## src/rtl/cmp_result_tracker_if.sv

```systemverilog
// Sample and result bundle between the comparator control logic and cmp_result_tracker.
interface cmp_result_tracker_if #(
  parameter int unsigned CNT_W = 8
);
  logic             in_valid;
  logic             gt;
  logic             eq;
  logic             lt;
  logic             clr;
  logic [CNT_W-1:0] gt_cnt;
  logic [CNT_W-1:0] eq_cnt;
  logic [CNT_W-1:0] lt_cnt;
  logic [CNT_W-1:0] total_cnt;
  logic [3:0]       run_len;
  logic             locked;
  logic             changed;
  logic             err;

  modport master (
    output in_valid, gt, eq, lt, clr,
    input  gt_cnt, eq_cnt, lt_cnt, total_cnt, run_len, locked, changed, err
  );

  modport slave (
    input  in_valid, gt, eq, lt, clr,
    output gt_cnt, eq_cnt, lt_cnt, total_cnt, run_len, locked, changed, err
  );
endinterface

```

## src/rtl/cmp_result_tracker.sv

```systemverilog
// Registered consumer of comparator result lines: one-hot check, saturating
// per-category counts, equal-run lock tracking and change/fault reporting.
module cmp_result_tracker #(
  parameter int unsigned CNT_W      = 8,
  parameter int unsigned RUN_TARGET = 3
) (
  input  logic                 clk,
  input  logic                 rst,
  cmp_result_tracker_if.slave  bus
);

  typedef enum logic [1:0] {StIdle, StTrack, StLocked, StFault} state_e;
  typedef enum logic [1:0] {ResNone, ResGt, ResEq, ResLt} res_e;

  localparam logic [CNT_W-1:0] CntMax    = {CNT_W{1'b1}};
  localparam logic [3:0]       RunTarget = 4'(RUN_TARGET);

  state_e           r_state;
  res_e             r_last;
  logic [CNT_W-1:0] r_gt_cnt;
  logic [CNT_W-1:0] r_eq_cnt;
  logic [CNT_W-1:0] r_lt_cnt;
  logic [CNT_W-1:0] r_total_cnt;
  logic [3:0]       r_run_len;
  logic             r_locked;
  logic             r_changed;
  logic             r_err;

  logic [1:0]       w_hits;
  logic             w_sample;
  logic             w_onehot;
  res_e             w_res;
  logic [3:0]       w_run_next;

  function automatic logic [CNT_W-1:0] sat_inc(input logic [CNT_W-1:0] v);
    return (v == CntMax) ? v : v + 1'b1;
  endfunction

  // Classify the incoming sample; FAULT state and clr both mask it.
  always_comb begin
    w_hits   = {1'b0, bus.gt} + {1'b0, bus.eq} + {1'b0, bus.lt};
    w_sample = bus.in_valid & ~bus.clr & (r_state != StFault);
    w_onehot = (w_hits == 2'd1);
    w_res    = ResNone;
    if (bus.gt) begin
      w_res = ResGt;
    end else if (bus.eq) begin
      w_res = ResEq;
    end else if (bus.lt) begin
      w_res = ResLt;
    end
  end

  // Next run length for an accepted sample: eq extends (saturating), gt/lt break it.
  always_comb begin
    w_run_next = 4'd0;
    if (w_res == ResEq) begin
      w_run_next = (r_run_len >= RunTarget) ? RunTarget : r_run_len + 4'd1;
    end
  end

  // Tracker state machine with all outputs registered.
  always_ff @(posedge clk or posedge rst) begin
    if (rst) begin
      r_state     <= StIdle;
      r_last      <= ResNone;
      r_gt_cnt    <= '0;
      r_eq_cnt    <= '0;
      r_lt_cnt    <= '0;
      r_total_cnt <= '0;
      r_run_len   <= 4'd0;
      r_locked    <= 1'b0;
      r_changed   <= 1'b0;
      r_err       <= 1'b0;
    end else if (bus.clr) begin
      r_state     <= StIdle;
      r_last      <= ResNone;
      r_gt_cnt    <= '0;
      r_eq_cnt    <= '0;
      r_lt_cnt    <= '0;
      r_total_cnt <= '0;
      r_run_len   <= 4'd0;
      r_locked    <= 1'b0;
      r_changed   <= 1'b0;
      r_err       <= 1'b0;
    end else begin
      r_changed <= 1'b0;
      if (w_sample) begin
        if (w_onehot) begin
          r_total_cnt <= sat_inc(r_total_cnt);
          if (w_res == ResGt) r_gt_cnt <= sat_inc(r_gt_cnt);
          if (w_res == ResEq) r_eq_cnt <= sat_inc(r_eq_cnt);
          if (w_res == ResLt) r_lt_cnt <= sat_inc(r_lt_cnt);
          // The first sample after reset/clr has nothing to differ from.
          r_changed <= (r_last != ResNone) && (r_last != w_res);
          r_last    <= w_res;
          r_run_len <= w_run_next;
          // Covers IDLE->LOCKED when the target is 1, TRACK->LOCKED and LOCKED hold.
          if ((w_res == ResEq) && (w_run_next == RunTarget)) begin
            r_state  <= StLocked;
            r_locked <= 1'b1;
          end else begin
            r_state  <= StTrack;
            r_locked <= 1'b0;
          end
        end else begin
          r_state  <= StFault;
          r_locked <= 1'b0;
          r_err    <= 1'b1;
        end
      end
    end
  end

  assign bus.gt_cnt    = r_gt_cnt;
  assign bus.eq_cnt    = r_eq_cnt;
  assign bus.lt_cnt    = r_lt_cnt;
  assign bus.total_cnt = r_total_cnt;
  assign bus.run_len   = r_run_len;
  assign bus.locked    = r_locked;
  assign bus.changed   = r_changed;
  assign bus.err       = r_err;

endmodule

```

## src/flat_wrapper.sv

```systemverilog
// flat-port wrapper written by rule: the top's interface ports become plain ports
module cmp_result_tracker_flat 
#(
  parameter int unsigned CNT_W      = 8,
  parameter int unsigned RUN_TARGET = 3
)
  (clk, rst, bus_in_valid, bus_gt, bus_eq, bus_lt, bus_clr, bus_gt_cnt, bus_eq_cnt, bus_lt_cnt, bus_total_cnt, bus_run_len, bus_locked, bus_changed, bus_err);
  cmp_result_tracker_if #(.CNT_W(CNT_W)) bus_i ();
  input  logic clk;
  input  logic rst;
  input wire logic [$bits(bus_i.in_valid)-1:0] bus_in_valid;
  input wire logic [$bits(bus_i.gt)-1:0] bus_gt;
  input wire logic [$bits(bus_i.eq)-1:0] bus_eq;
  input wire logic [$bits(bus_i.lt)-1:0] bus_lt;
  input wire logic [$bits(bus_i.clr)-1:0] bus_clr;
  output wire logic [$bits(bus_i.gt_cnt)-1:0] bus_gt_cnt;
  output wire logic [$bits(bus_i.eq_cnt)-1:0] bus_eq_cnt;
  output wire logic [$bits(bus_i.lt_cnt)-1:0] bus_lt_cnt;
  output wire logic [$bits(bus_i.total_cnt)-1:0] bus_total_cnt;
  output wire logic [$bits(bus_i.run_len)-1:0] bus_run_len;
  output wire logic [$bits(bus_i.locked)-1:0] bus_locked;
  output wire logic [$bits(bus_i.changed)-1:0] bus_changed;
  output wire logic [$bits(bus_i.err)-1:0] bus_err;
  assign bus_i.in_valid = bus_in_valid;
  assign bus_i.gt = bus_gt;
  assign bus_i.eq = bus_eq;
  assign bus_i.lt = bus_lt;
  assign bus_i.clr = bus_clr;
  assign bus_gt_cnt = bus_i.gt_cnt;
  assign bus_eq_cnt = bus_i.eq_cnt;
  assign bus_lt_cnt = bus_i.lt_cnt;
  assign bus_total_cnt = bus_i.total_cnt;
  assign bus_run_len = bus_i.run_len;
  assign bus_locked = bus_i.locked;
  assign bus_changed = bus_i.changed;
  assign bus_err = bus_i.err;
  cmp_result_tracker #(.CNT_W(CNT_W), .RUN_TARGET(RUN_TARGET)) u_core (.clk(clk), .rst(rst), .bus(bus_i));
endmodule
```

## config.mk

```make
export PLATFORM = asap7
export DESIGN_NAME = cmp_result_tracker_flat
export DESIGN_NICKNAME = d
export VERILOG_FILES = /design/src/rtl/cmp_result_tracker_if.sv /design/src/rtl/cmp_result_tracker.sv /design/src/flat_wrapper.sv
export SDC_FILE = /design/constraint.sdc
export NUM_CORES = 1
export LEC_CHECK = 0
export BUFFER_PORTS_ARGS = -buffer_cell BUFx2_ASAP7_75t_R
export CORE_UTILIZATION = 35
export CORNER = TC
export CTS_CLUSTER_DIAMETER = 20
export DETAILED_ROUTE_END_ITERATION = 8
export SLEW_MARGIN = 40
export SYNTH_ARGS = -nofsm -noshare
export SYNTH_HDL_FRONTEND = slang
export SYNTH_SLANG_ARGS = --single-unit
```

## constraint.sdc

```tcl
# times in ps, capacitances in fF
create_clock -name clk -period 650 [get_ports clk]
set_input_delay 162.5 -clock clk [delete_from_list [all_inputs] [get_ports clk]]
set_output_delay 162.5 -clock clk [all_outputs]
set_load 2 [all_outputs]
```

; ---- Word level (Yosys, flattened, before mapping)
; Cells that the tools add are included.
[word_totals]
word_cells = 95
out_inout_bits = 39
register_bits = 43
[classes]
addsub = 7
bitwise = 3
muxes = 44
n_reduce_logical = 14
magnitude_cmp = 1
n_eq_ne = 16
[ops]
columns = operator, n
row1 = 8-bit two-way mux, 19
row2 = "8-bit by 1-bit adder with 8-bit output, second input constant", 4
row3 = "8-bit == test, second input constant", 4
row4 = 2-bit two-way mux, 10
row5 = 4-bit two-way mux, 5
row6 = "2-bit != test, second input constant", 6
row7 = 4-bit AND reduction, 3
row8 = 2-bit nonzero test, 6
row9 = 1-bit two-way mux, 10
row10 = "4-bit by 1-bit adder with 4-bit output, second input constant", 1
row11 = "2-bit by 1-bit == test with 1-bit output, second input constant", 2
row12 = "2-bit == test, second input constant", 2
row13 = "4-bit by 2-bit == test with 1-bit output, second input constant", 1
row14 = "4-bit by 2-bit greater-or-equal comparator with 1-bit output, second input constant", 1
row15 = 2-bit AND reduction, 2
row16 = 3-bit AND reduction, 1
row17 = 1-bit by 1-bit adder with 2-bit output, 1
row18 = 2-bit by 1-bit adder with 2-bit output, 1
row19 = 1-bit AND, 2
row20 = 1-bit logical AND, 2
row21 = 2-bit != test, 1
row22 = 1-bit inverter, 1

; ---- Depth between registers and ports, before layout
; Gate-level depths: netlist of the first run.
[depth]
word_depth = 11
mapped_depth = 8
ltp_nobuf = 5

; ---- Worst setup path before layout of the first run
; No wires, ideal clock.
[synth_timing]
path_kind = input -> register
start = input port bus_eq
end = register u_core.r_total_cnt[6] (netlist: u_core.bus.total_cnt[6])
required_time_ps = 624.6
path_slack_ps = 260.3
t_arrival_ps = 364.2
stages = 8
path_buffers = 3
cell_sequence = BUFx4f -> XOR2x2 -> OA211x2 -> BUFx3 -> BUFx6f -> AO21x1 -> OA211x2 -> AOI21x1
[synth_via]
elab_chain_len = 5
[synth_lines]
columns = element, line
row1 = "start, declared", flat_wrapper.sv:13  ; input wire logic [$bits(bus_i.eq)-1:0] bus_eq;
row2 = 1-bit by 1-bit adder with 2-bit output, cmp_result_tracker.sv:41  ; w_hits = {1'b0, bus.gt} + {1'b0, bus.eq} + {1'b0, bus.lt};
row3 = 2-bit by 1-bit adder with 2-bit output, cmp_result_tracker.sv:41
row4 = 2-bit by 1-bit == test with 1-bit output, cmp_result_tracker.sv:43  ; w_onehot = (w_hits == 2'd1);
row5 = 2-bit nonzero test (no source line), --
row6 = 3-bit AND reduction (no source line), --
row7 = "end signal, assigned", cmp_result_tracker.sv:90  ; r_total_cnt <= sat_inc(r_total_cnt);
row8 = "end, declared", cmp_result_tracker.sv:23  ; logic [CNT_W-1:0] r_total_cnt;
; No other way between the ends.
; A chain may end at the register's enable or synchronous reset.

; ---- Worst setup path after layout of the first run
[layout_timing]
start = input port bus_clr
end = register u_core.r_eq_cnt[4] (netlist: u_core.bus.eq_cnt[4])
[layout_via]
elab_chain_len = 5
elab_cells_between_ends = 9
[layout_lines]
columns = element, line
row1 = "start, declared", flat_wrapper.sv:15  ; input wire logic [$bits(bus_i.clr)-1:0] bus_clr;
row2 = 1-bit inverter, cmp_result_tracker.sv:42  ; w_sample = bus.in_valid & ~bus.clr & (r_state != StFault);
row3 = 1-bit AND (2 in series), cmp_result_tracker.sv:42
row4 = 2-bit nonzero test (no source line), --
row5 = 4-bit AND reduction (no source line), --
row6 = "end signal, assigned", cmp_result_tracker.sv:92  ; if (w_res == ResEq) r_eq_cnt <= sat_inc(r_eq_cnt);
row7 = "end, declared", cmp_result_tracker.sv:21  ; logic [CNT_W-1:0] r_eq_cnt;
; Parallel ways exist; a longest one is shown, timed or not.

==> results of run 1 <==
worst register-to-register path: cells and delay by family (launching register included):
kind,cells,stage delay (ps)
simple gates,2,119
compound gates,3,95
flops,1,75
final cells by class:
| cell class | instances | area share, % |
|---|---|---|
| Tie cell | 43 | 4.515 |
| Inverter | 52 | 5.460 |
| Clock buffer | 7 | 1.470 |
| Timing Repair Buffer | 44 | 7.735 |
| Clock inverter | 1 | 0.1750 |
| Multi-Input combinational cell | 152 | 38.29 |
| Tap cell | 72 | 5.040 |
| Sequential cell | 41 | 37.31 |
layer usage:
metal	global-route usage, %	wire [um]	share of wire (%)
M2	13.51	265	39
M3	12.43	328	48
M4	2.215	58	8.5
M5	1.578	26	3.8
M6	0	0	0
M7	0	0	0
cells in the mapped netlist (3+ instances only):
| master | number | share of area [%] |
|---|---|---|
| AND2x2 | 11 | 2.8 |
| AND3x1 | 11 | 2.8 |
| AND4x1 | 5 | 1.5 |
| AO21x1 | 18 | 4.5 |
| AO221x1 | 3 | 1.3 |
| AO32x1 | 5 | 1.7 |
| AOI21x1 | 8 | 2.7 |
| BUFx2 | 6 | 1.3 |
| DFFASRHQNx1 | 41 | 45 |
| INVx1 | 52 | 6.5 |
| NAND2x1 | 7 | 1.8 |
| NOR2x1 | 11 | 2.8 |
| NOR3x1 | 3 | 1.4 |
| OA211x2 | 10 | 3.4 |
| OA21x2 | 14 | 4.1 |
| OAI21x1 | 5 | 1.7 |
| OR2x2 | 3 | 0.75 |
| OR3x1 | 8 | 2.0 |
| OR4x1 | 11 | 3.2 |
| OR5x1 | 3 | 1.0 |
| XNOR2x2 | 7 | 3.2 |
| XOR2x2 | 3 | 1.4 |
power groups by stage:
stage,logic [W],clock network [W],registers [W]
finish,0.0000209,0.0000394,0.0000468
global route,0.0000223,0.0000426,0.0000469
CTS,0.0000211,0.0000404,0.0000468
detailed placement,0.0000210,0,0.0000484
global placement,0.0000209,0,0.0000484
floorplan,0.0000179,0,0.0000481
cells in the final DEF (no fill, tap or decap), drive strengths merged:
master,netlist,final
OAI21,5,5
OR2,3,3
NOR3,3,3
AND2,11,11
AO21,18,18
XNOR2,7,7
AO221,3,3
AO22,1,1
OA211,10,10
AND4,5,5
DFFASRHQN,41,41
XOR2,3,3
AO32,5,5
NAND2,7,7
OR5,3,3
INV,52,53
TIEHI,1,41
OR4,12,12
AND5,1,1
BUF,10,51
OAI22,1,1
AND3,13,13
OA21,14,14
NOR2,11,11
AOI21,8,8
TIELO,1,2
OR3,8,8
cells by family (layout without fill, tap and decap cells):
| group | count (synthesis) | count (layout) | synth area share [%] |
|---|---|---|---|
| AO/OA/AOI/OAI | 65 | 65 | 20.08 |
| XOR/XNOR | 10 | 10 | 4.610 |
| buffers and inverters | 62 | 104 | 9.220 |
| flip-flops | 41 | 41 | 44.68 |
| other | 2 | 43 | 0.2515 |
| AND/OR/NAND/NOR | 77 | 77 | 21.17 |
through the flow:
step                setup slack [ps]   power (W)
floorplan                      260.3  0.00006603
CTS                            225.5   0.0001082
finish                         228.8   0.0001071
global route                   218.5   0.0001118
global placement               171.0  0.00006926
detailed placement             166.5  0.00006947
state kept, by name, indices dropped and copies added, names as in the netlist, 2 cells and up:
register              count
u_core.r_last             2
u_core.bus.run_len        2
u_core.bus.total_cnt      8
u_core.bus.eq_cnt         8
u_core.bus.lt_cnt         8
u_core.bus.gt_cnt         8
u_core.r_state            2
worst paths after layout:
kind                                           end  depth (start not counted)                    start
max                           u_core.bus.eq_cnt[4]                          6                  bus_clr
min                        u_core.bus.total_cnt[7]                          1  u_core.bus.total_cnt[7]
max reg2reg                   u_core.bus.lt_cnt[0]                          5     u_core.bus.lt_cnt[1]
min reg2reg                u_core.bus.total_cnt[7]                          1  u_core.bus.total_cnt[7]
max in group asynchronous     u_core.bus.lt_cnt[0]                          3                      rst
min in group asynchronous     u_core.bus.eq_cnt[6]                          3                      rst
==> run summary, run 1 <==
Max Clk Rate = 2374 MHz
Critical Path Source Type = input pin
Pins Over Slew Limit = 0
# diodes = 0
Post-route insts no fill = 412
CP bufs+invs = 2
Cts bufs inserted = 5
Period utilization = 64.80%
Clk pin slew, worst setup/hold paths = 37 ps
Crit-path max cell delay = 80 ps
Core area = 96.58 um2
Vias in the first global route = 2,489
Switching Fraction = 37.16%
Die width = 11.97 um
Worst-Skew Late Latency = 54 ps
RSZ-0062 raised after global routing = no
Clk buf depth = 2
Via/cell ratio = 6.218
Root buf cell = BUFx2
Main synth FF type = DFFASRHQNx1
Iteration-0 DRC Markers = 101
Hold slack = 59.77 ps
CP Class = input pin to flop
Power per cell area = 2572 mW/mm2
Slew margin rel. = 55.44%
Final hold vios = 0
Sequence of cells on the critical path = BUFx2, INVx1, AND2x2, AND3x1, AND5x1, AO21x1
Via Count = 2,562
Seq. cell area = 15.54 um2
CP delay by family, top = simple AND/OR/NAND/NOR gates
Final setup fails = 0
Async S/R FF share, synth = 100.0%
Antenna viol nets, final = 0
Mapped Area = 34.79 um2
Slowest-stage cell, CP = INVx1
Avg Cell Area, Syn = 0.1354 um2
Unique masters post-synth = 32
Multi-input gate area = 15.95 um2
Clock Sinks = 41
Detailed Place HPWL = 504.3 um
Largest net degree at the start of global routing = 42
Post-Route WL = 679 um
Hold Buf Count CTS = 0
Nets = 346
CTS resizes = 0
Number of max-cap violations = 0
Mapped Cells = 257
Worst Path Arrival = 459 ps
Layout fillers = 558
P_sw = 0.00003981 W
First-pass GRT wire length = 1120 um
Top Ports = 46
Post-route DRC = 0
Flop pwr share = 43.7%
Max rail drop VDD = 0.7634 mV
Worst setup EP type = flop
H-tree depth = 2
DIE HEIGHT = 11.97 um
Outcome = completed
Finished Core Util = 43.13%
Logic pwr share = 19.6%
Placed instance area = 40.97 um2
CTS tree = built
Reg2Reg Setup Slack = 345 ps
Worst slew pin tran = 142.6 ps
Clk_skew = 5.166 ps
Die ar. = 143.3 um2
Sequential area share after synthesis = 44.68%
CP max FO = 22
Setup TNS = 0 ps
Leak = 29.74 nW
Worst Path Required = 688 ps
Rows = 36
Post-route cell area = 41.66 um2
Part of the power in the clock network = 36.8%
Buffers added on ports = 43
Cell count after placement = 404
Gpl congestion = 0.5412
Ratio of cells with drive above 1 in the final layout = 30.29%
Total global routing overflow = 0
Yosys warnings = 1
Routed wire per std cell = 1.648 um
Yosys reg bits = 41
Min-Delay Path Class = flop to flop
Gr usage total = 6.080%
Router iterations before antenna repair = 2
Initial Util = 36.02%
Synth-to-layout area growth = 19.74%
Post-CTS setup buffer count = 0
P_int = 0.00006728 W
Minimum clock period = 421.2 ps
(Power assumes the default switching activity.)
==> inputs of run 2 (changes only) <==
clock period = 355 ps   (was 650 ps; I/O delays follow)
==> run 2 against run 1 <==
  * Critical path type is now flop to flop
  * Highest routed layer unchanged
  * Sequential cell count unchanged
  * Core utilization up 0.29 points
  * Cell count up 0.73%
  * Largest cell class unchanged
  * Via count up 1.3%
  * Worst setup slack worse by 170 ps
  * Critical endpoint is now u_core.bus.lt_cnt[5]
==> run summary, run 2 (same netlist as run 1, synthesis figures left out) <==
Power per cell area = 4645 mW/mm2 (+81%)
Cts bufs inserted = 5 (unchanged)
Worst-Skew Late Latency = 54 ps (about the same)
Slowest-stage cell, CP = DFFASRHQNx1
Vias in the first global route = 2,455 (-1.4%)
Leak = 30.11 nW (+1.2%)
DIE HEIGHT = 11.97 um (unchanged)
Logic pwr share = 20.3% (+0.7 points)
Iteration-0 DRC Markers = 59 (-42%)
CTS tree = built
P_sw = 0.00007172 W (+80%)
Worst Path Arrival = 340 ps (-120 ps)
# diodes = 0 (unchanged)
Post-Route WL = 683 um (+0.59%)
CP delay by family, top = simple AND/OR/NAND/NOR gates
Antenna viol nets, final = 0 (unchanged)
GR Util M2 = 13.60% (+0.089 points)
Post-Place Setup Slack = 21.19 ps (-145.3 ps)
Crit-path max cell delay = 75 ps (-5 ps)
Period utilization = 84.02%
Via/cell ratio = 6.253 (+0.56%)
Slew margin rel. = 60.45% (+5.0 points)
M4 Usage GRT = 2.617% (+0.40 points)
Switching Fraction = 36.82% (-0.34 points)
Setup TNS = 0 ps (unchanged)
Sequence of cells on the critical path = OR4x1, OR5x1, OA211x2, AOI21x1, OA21x2
Levels on crit path = 5 (-1)
CP Class = flop to flop
P_int = 0.0001230 W (+83%)
Worst Path Required = 396 ps (-292 ps)
Clk_skew = 5.346 ps (+0.1796 ps)
Final Worst Setup Slack = 56.74 ps (-172.1 ps)
Gpl congestion = 0.5327 (-1.6%)
Flop pwr share = 44.0% (+0.3 points)
Detailed Place HPWL = 505.6 um (+0.26%)
Most frequent cells in the layout = 52 x INVx1, 49 x BUFx2, 41 x DFFASRHQNx1, 41 x TIEHIx1, 18 x AO21x1
Core area = 96.58 um2 (unchanged)
Outcome = completed
Synth-to-layout area growth = 20.54%
Root buf cell = BUFx2
Buffers added on ports = 43 (unchanged)
Total global routing overflow = 0 (unchanged)
Top Ports = 46 (unchanged)
Final hold vios = 0 (unchanged)
RSZ-0062 raised after global routing = no
Router iterations before antenna repair = 3 (+1)
Grt peak-use layer = M2
Worst setup EP type = flop
Finished Core Util = 43.42% (+0.29 points)
Part of the power in the clock network = 35.7% (-1.1 points)
Final setup fails = 0 (unchanged)
CP bufs+invs = 0 (-2)
Via Count = 2,595 (+1.3%)
Min-Delay Path Class = flop to flop
Ratio of cells with drive above 1 in the final layout = 30.90% (+0.61 points)
WHS Path Cells = 1 (unchanged)
Commonest non-fill, non-tap cell in the layout = INVx1
Critical Path Source Type = flop
Reg2Reg Depth = 5 (unchanged)
Die ar. = 143.3 um2 (unchanged)
H-tree depth = 2 (unchanged)
Max rail drop VDD = 1.313 mV (+72%)
M3 Usage GRT = 11.93% (-0.51 points)
First-pass GRT wire length = 1121 um (about the same)
CP max FO = 6 (-73%)
Number of max-cap violations = 0 (unchanged)
Clock Sinks = 41 (unchanged)
Largest net degree at the start of global routing = 42 (unchanged)
Gr usage total = 6.089% (+0.0086 points)
Routed wire per std cell = 1.646 um (-0.14%)
Nets = 350 (+1.2%)
Initial Util = 36.02% (unchanged)
Hold Buf Count CTS = 0 (unchanged)
Post-CTS setup buffer count = 0 (unchanged)
CTS resizes = 0 (unchanged)
Die width = 11.97 um (unchanged)
Max Clk Rate = 3353 MHz
Clk buf depth = 2 (unchanged)
Rows = 36 (unchanged)
Post-route DRC = 0 (unchanged)
Minimum clock period = 298.3 ps
Worst slew pin tran = 126.5 ps (-16.06 ps)
Clk pin slew, worst setup/hold paths = 35 ps (-2 ps)
Pins Over Slew Limit = 0 (unchanged)
-- run 2: cell types whose count changed in the layout (fill, tap and decap cells not counted), sizes merged --
cell,change
BUF,+4
INV,-1
-- run 2: area by class of cell --
cell class | instances | area [um2]
Clock buffer | 7 | 0.6124
Tap cell | 72 | 2.100
Sequential cell | 41 | 15.54
Tie cell | 43 | 1.881
Fill cell | 524 | 54.65
Timing Repair Buffer | 48 | 3.572
Inverter | 52 | 2.274
Multi-Input combinational cell | 152 | 15.95
-- run 2: metal layers --
layer | routed length [um] | part of all wire [%]
M7 | 0 | 0
M6 | 0 | 0
M5 | 32 | 4.7
M4 | 72 | 11
M3 | 319 | 47
M2 | 259 | 38
-- run 2: power groups by stage --
stage / combinational [W] / sequential [W] / clock, W
2_1_floorplan: 0.0000327 / 0.0000881 / 0
3_3_place_gp: 0.0000396 / 0.0000886 / 0
3_5_place_dp: 0.0000398 / 0.0000886 / 0
4_1_cts: 0.0000398 / 0.0000856 / 0.0000708
5_1_grt: 0.0000423 / 0.0000858 / 0.0000745
6_report: 0.0000396 / 0.0000856 / 0.0000695
-- run 2: stage by stage --
stage                     cells  area, um2  power (W)  hold slack, ps
after floorplan             298      36.58  0.0001209           57.97
after global placement      408      41.32  0.0001281           61.57
after detailed placement    408      41.32  0.0001283           62.58
after CTS                   415      41.93  0.0001962           60.98
after global routing        415      41.93  0.0002026           62.68
final                       415      41.93  0.0001948           60.29
-- run 2: path summary, 6_finish.rpt --
check	from	end	slack, ps
min reg2reg	u_core.bus.total_cnt[0]	u_core.bus.total_cnt[0]	60
min	u_core.bus.total_cnt[0]	u_core.bus.total_cnt[0]	60
max	u_core.bus.lt_cnt[1]	u_core.bus.lt_cnt[5]	57
min in group asynchronous	rst	u_core.bus.gt_cnt[1]	70
max reg2reg	u_core.bus.lt_cnt[1]	u_core.bus.lt_cnt[5]	57
max in group asynchronous	rst	u_core.bus.locked	248
